$ cat config.mk
export PLATFORM = ihp-sg13g2
export DESIGN_NAME = reg_file_sb
export DESIGN_NICKNAME = d
export VERILOG_FILES = /design/src/rtl/reg_file_sb.sv
export SDC_FILE = /design/constraint.sdc
export NUM_CORES = 2
export LEC_CHECK = 0
export BUFFER_PORTS_ARGS = -buffer_cell sg13g2_buf_2
export CAP_MARGIN = 20
export CORE_MARGIN = 20
export CORE_UTILIZATION = 35
export CTS_BUF_LIST = sg13g2_buf_8
export CTS_CLUSTER_DIAMETER = 200
export DETAILED_ROUTE_END_ITERATION = 8
export PLACE_DENSITY = 0.53
export SLEW_MARGIN = 20
export SYNTH_ARGS = -nofsm -noshare
export SYNTH_HDL_FRONTEND = slang
export SYNTH_SLANG_ARGS = --single-unit
export TNS_END_PERCENT = 100
$ cat constraint.sdc
create_clock -name clk -period 20.7 [get_ports clk]
set_clock_uncertainty 0.05 [all_clocks]
set_input_delay 3.105 -clock clk [delete_from_list [all_inputs] [get_ports clk]]
set_output_delay 3.105 -clock clk [all_outputs]
set_load 0.05 [all_outputs]
$ cat src/rtl/reg_file_sb.sv
// Register file: two combinational read ports, one write port, write-through bypass, busy scoreboard.
// Latency: reads are zero-cycle; writes, reservations and busy_count update on the rising edge.
// Backpressure: none; every strobe is accepted on the cycle it is presented.
module reg_file_sb #(
  parameter int DATA_W   = 32,
  parameter int ADDR_W   = 5,
  parameter int NREG     = 32,
  parameter int ZERO_REG = 1,
  parameter int BYPASS   = 1
) (
  input  logic              clk,
  input  logic              rst,
  input  logic [ADDR_W-1:0] read_addr_1,
  input  logic [ADDR_W-1:0] read_addr_2,
  output logic [DATA_W-1:0] read_data_1,
  output logic [DATA_W-1:0] read_data_2,
  output logic              read_busy_1,
  output logic              read_busy_2,
  input  logic              write_en,
  input  logic [ADDR_W-1:0] write_addr,
  input  logic [DATA_W-1:0] write_data,
  input  logic              rsv_en,
  input  logic [ADDR_W-1:0] rsv_addr,
  output logic [ADDR_W:0]   busy_count
);

  logic [DATA_W-1:0] regs [NREG];
  logic [NREG-1:0]   busy;

  // An address is live if it is implemented and is not the hardwired zero register.
  function automatic logic addr_ok(input logic [ADDR_W-1:0] a);
    return (32'(a) < NREG) && !((ZERO_REG != 0) && (a == '0));
  endfunction

  logic wr_ok, rsv_ok, same_addr, cnt_inc, cnt_dec;

  always_comb begin
    wr_ok     = write_en && addr_ok(write_addr);
    rsv_ok    = rsv_en && addr_ok(rsv_addr);
    same_addr = wr_ok && rsv_ok && (write_addr == rsv_addr);
    // A write to a register reserved in the same cycle leaves it busy, so it never decrements.
    cnt_inc   = rsv_ok && !busy[rsv_addr];
    cnt_dec   = wr_ok && busy[write_addr] && !same_addr;
  end

  always_ff @(posedge clk or posedge rst) begin
    if (rst) begin
      for (int i = 0; i < NREG; i++) begin
        regs[i] <= '0;
      end
      busy       <= '0;
      busy_count <= '0;
    end else begin
      if (wr_ok) begin
        regs[write_addr] <= write_data;
        busy[write_addr] <= 1'b0;
      end
      if (rsv_ok) begin
        busy[rsv_addr] <= 1'b1;
      end
      case ({cnt_inc, cnt_dec})
        2'b10:   busy_count <= busy_count + (ADDR_W+1)'(1);
        2'b01:   busy_count <= busy_count - (ADDR_W+1)'(1);
        default: busy_count <= busy_count;
      endcase
    end
  end

  always_comb begin
    read_data_1 = '0;
    read_busy_1 = 1'b0;
    if ((BYPASS != 0) && wr_ok && (write_addr == read_addr_1)) begin
      read_data_1 = write_data;
    end else if (addr_ok(read_addr_1)) begin
      read_data_1 = regs[read_addr_1];
      read_busy_1 = busy[read_addr_1];
    end
  end

  always_comb begin
    read_data_2 = '0;
    read_busy_2 = 1'b0;
    if ((BYPASS != 0) && wr_ok && (write_addr == read_addr_2)) begin
      read_data_2 = write_data;
    end else if (addr_ok(read_addr_2)) begin
      read_data_2 = regs[read_addr_2];
      read_busy_2 = busy[read_addr_2];
    end
  end

endmodule

Word-level counts from Yosys, hierarchy flattened --
Index checks and enable logic that the tools add are counted.
Cells by class: multiplexer cells 32, order comparisons 10, bitwise operators 6, $add $sub $neg 2, equality and inequality tests 5, reductions and logical operators 21
Operators by type and width (number):
- $bwmux 1024 | 1
- $mux 32 | 11
- $bmux 32 s5 | 2
- $demux 32 s5 | 1
- $and 32x32->32 | 1
- $not 32->32 | 1
- $or 32x32->32 | 1
- $lt 5x6->1 const B | 4
- $bmux 1 s5 | 4
- $logic_not 5->1 | 4
- $ge 6x6->1 const B | 3
- $not 5->6 | 3
- $eq 5x5->1 | 3
- $logic_and 1x1->1 | 12
- $pmux 6 s2 | 1
- $demux 1 s5 | 2
- $ge 5x1->1 const B | 2
- $mux 1 | 10
- $add 6x1->6 const B | 1
- $lt 6x1->1 const B | 1
- $sub 6x1->6 const B | 1
- $logic_not 1->1 | 4
- $eq 2x1->1 const B | 1
- $eq 2x2->1 const B | 1
- $reduce_bool 2->1 | 1
Storage, ports and cells: flip-flop bits (word level) 1062, logic and storage cells 110, output and inout bits 72, bits of input ports 56

Logic depth before layout (Yosys ltp) --
word-level depth 9, gate-level depth with buffers 11, mapped depth without buffers 7

Worst setup path before layout --
Ideal clock, no wire load.
kind input port to output port, from input port read_addr_1[2], to output port read_data_1[23], data required time 17.545 ns, path buffers 5, path slack 13.167 ns, arrival time 4.378 ns, cell stages on the path 10, cell sequence buf_2 -> buf_8 -> buf_8 -> buf_8 -> buf_4 -> mux4_1 -> nor2b_1 -> nor4_1 -> a21oi_1 -> o21ai_1
On the way: word-level cells in the longest chain between the ends 6, elaborated cells on any way between the ends 9, those cells by class 1 x eq/ne; 5 x mux; 1 x bitwise; 2 x reduce/logical
Ends and longest elaborated chain:
- start, declared | line 13 | input logic [ADDR_W-1:0] read_addr_1,
- $not 5->6 (not written as such) | line 75 | read_data_1 = regs[read_addr_1];
- $bmux 32 s5 | line 75
- $mux 32 (not written as such) (2 in series) | line 75
- $mux 32 | line 74 | end else if (addr_ok(read_addr_1)) begin
- $mux 32 (*) | line 72 | if ((BYPASS != 0) && wr_ok && (write_addr == read_addr_1)) begin
- end, declared | line 15 | output logic [DATA_W-1:0] read_data_1,
Mark *: on every way between the ends. The rest lies on a longest branch, timed or not. The select of a mux whose other input is x is not followed.

Worst setup path after layout --
from input port read_addr_1[2], to output port read_data_1[10]
The elaborated chain is that of the path after synthesis.

==> impl_metrics.csv <==
group,metric,value,unit
floorplanning,io_pins,128,
yosys,synthSimpleGateAreaFrac,3.45,%
yosys,ys_top_cells_by_area,"dfrbpq_1 (48%), mux2_1 (21%), mux4_1 (17%), buf_2 (1.5%), buf_4 (1.5%)",
yosys,yosysTopAreaCellShare,47.7,%
worst_setup_path,startpoint_type,"primary input",
yosys,ys.flop_type,"dfrbpq_1",
clocking,cts_max_level,5,
yosys,synth_mux_area_share,38.5,%
clocking,cts_resized,0,
drt,viasPerCell,8.17,
min_path,hold_class,"flop to flop",
timing,hold_violations,0,
placement,dp_slack,10.87,ns
global_routing,grt_pass1_vias,40861,
yosys,ys_seq_elements,1029,
power_and_ir_drop,p_leak,12500,nW
timing,worstMarginPinSlew,1.25,ns
global_routing,grt_max_degree,17,
yosys,syn_area,106000,um^2
power_and_ir_drop,power_density,49.8,nW/um^2
yosys,synth_nets,4224,
yosys,syn_avg_cell_area,25.3,um^2
clocking,path_clk_slew,0.03,ns
global_routing,grt_pass1_wl,394000,um
power_and_ir_drop,power,5.49,mW
power_and_ir_drop,sequentialPowerShare,62.0,%
clocking,clock_path_buffers,4,
clocking,cts_tree,"built",
timing,worst_slack,10.91,ns
floorplanning,die_w,589,um
drt,drt_iter0_drc,2281,
timing,whs,0.236,ns
floorplanning,tap_cells,0,
timing,drv_fanout,2,
clocking,insertion_delay,0.49,ns
power_and_ir_drop,power_frac_comb,16.1,%
placement,placedCellCount,4488,
finish,final_cell_count_no_fill,4669,
placement,io_buffer_count,127,
timing,period_share,47.3,%
timing,rsz0062_at_grt,"no",
floorplanning,initial_core_util,35.4,%
drt,drcViolationCount,0,
finish,area_growth,4.37,%
worst_setup_path,criticalPathCategory,"primary input to output port",
worst_setup_path,critPathArrivalTime,6.63,ns
job,maxCapViolations,0,
power_and_ir_drop,switching_share,20.8,%
drt,wl_metal3,144000,um
drt,ant_nets,0,
placement,place_area,106000,um^2
yosys,postSynthCellCount,4168,
finish,layout-drive-gt1-share,6.96,%
yosys,yosysMostFrequentCell,"mux2_1",
clocking,root_buffer,"buf_8",
drt,wl_per_cell,61.3,um
floorplanning,dieArea,347000,um^2
yosys,synth_xor_area_share,0.289,%
yosys,synth-compound-area-share,3.75,%
timing,setup_violations,0,
drt,drt_pass1_iterations,5,
finish,final_util,36.9,%
yosys,yosys_warnings,1,
floorplanning,die_h,589,um
yosys,ys_seq_area_share,47.7,%
finish,num-nets-final,4724,
worst_setup_path,path_max_fanout,8,
timing,finalSetupTns,0,ns
power_and_ir_drop,vdd_drop_max,0.858,mV
yosys,synth_commonest_cells,"mux2_1 (1225), dfrbpq_1 (1029), mux4_1 (480)",
timing,slew_viol_final,0,
status,status,"finished, violations left",
timing,period_needed,9.79,ns
placement,globalplace.congestion,0.501,
global_routing,antenna_found_initial,3,
clocking,cts_setup_buffers,0,
clocking,cts_hold_buf,0,
yosys,synthDistinctLibCells,38,
finish,fin_area,110000,um^2
floorplanning,core,299000,um^2
yosys,synth_top_area_cell,"dfrbpq_1",
worst_setup_path,endpoint_kind,"output port",
clocking,clock_sinks,1029,
floorplanning,rows,144,
global_routing,grt_usage,10.4,%
timing,maxSlewHeadroom,50.1,%
global_routing,grt-ovfl-total,0,
status,violations,"fanout limit",
drt,metal2Wirelength,136000,um
drt,num_vias,38138,
placement,hpwl,212000,um
yosys,synth_comb_area_leader,"multiplexers",
power_and_ir_drop,p_int,4.34,mW
drt,wl_metal4,6900,um
drt,drt-total-wl,286000,um
power_and_ir_drop,power_frac_clock,21.9,%
worst_setup_path,worstPathRequired,17.55,ns
clocking,numCtsBuffers,178,
timing,max_freq,0.102,GHz
power_and_ir_drop,p_sw,1.14,mW
power by group through the flow:
stage               logic, mW  registers, mW  clock network [mW]
CTS                     0.881           3.40                1.18
finish                  0.884           3.41                1.20
global placement        0.874           3.42                   0
detailed placement      0.877           3.42                   0
floorplan               0.706           3.54                   0
global route            0.943           3.44                1.26
path summary, 6_finish.rpt:
kind	start	end	slack (ns)	depth (start not counted)
setup / recovery	read_addr_1[2]	read_data_1[10]	10.91	15
hold / removal	busy_count[5]	busy_count[5]	0.24	1
setup reg to reg	busy[5]	busy_count[4]	18.91	7
hold reg to reg	busy_count[5]	busy_count[5]	0.24	1
max in group asynchronous	rst	regs[667]	14.83	13
min in group asynchronous	rst	regs[424]	2.98	2
placed cells by master, fill, tap and decap left out, types with 26 or more instances in the layout:
cell         n
a221oi_1    90
o21ai_1    145
nor2_1      88
inv_1       74
mux4_1     480
nor4_1      27
nor3_1      46
buf_2      127
nand2_1     80
mux2_1    1225
nor2b_1     67
dfrbpq_1  1029
nand2b_1    26
buf_1      748
a22oi_1     62
buf_8      180
a21oi_1     54
registers in the layout, summed over array words and instances, names as in the netlist:
signal	cells
regs	992
busy	31
busy_count	6
critical path: stages:
cell and delay [ns]:
buf_2 0.14, buf_1 0.23, buf_1 0.27, buf_1 0.25, buf_1 0.30, buf_1 0.33, buf_1 0.29, buf_1 0.30
buf_1 0.39, mux4_1 0.33, mux4_1 0.20, mux2_1 0.14, a22oi_1 0.10, inv_1 0.08, buf_2 0.16
per-layer routing:
| layer | global-route usage (%) | up-vias | part of all wire, % |
|---|---|---|---|
| Metal5 | 0 | - | 0.079 |
| Metal4 | 0.284 | 17 | 2.4 |
| Metal3 | 19.0 | 783 | 50 |
| Metal2 | 22.6 | 19307 | 47 |
| Metal1 | - | 18031 | - |
final cells by class:
| cell class | instances | area (um^2) |
|---|---|---|
| timing repair buffer | 875 | 6580 |
| clock buffer | 180 | 4250 |
| multi-input combinational | 2510 | 48500 |
| sequential | 1029 | 50400 |
| antenna | 1 | 5.44 |
| fill | 17693 | 188000 |
| inverter | 74 | 403 |
cells by family after synthesis:
kind of cell    Yosys count
mux                    1711
flops                  1029
buf+inv                 629
simple gates            413
compound gates          365
xor+xnor                 21
No activity file was read; power rests on OpenSTA's default activity.
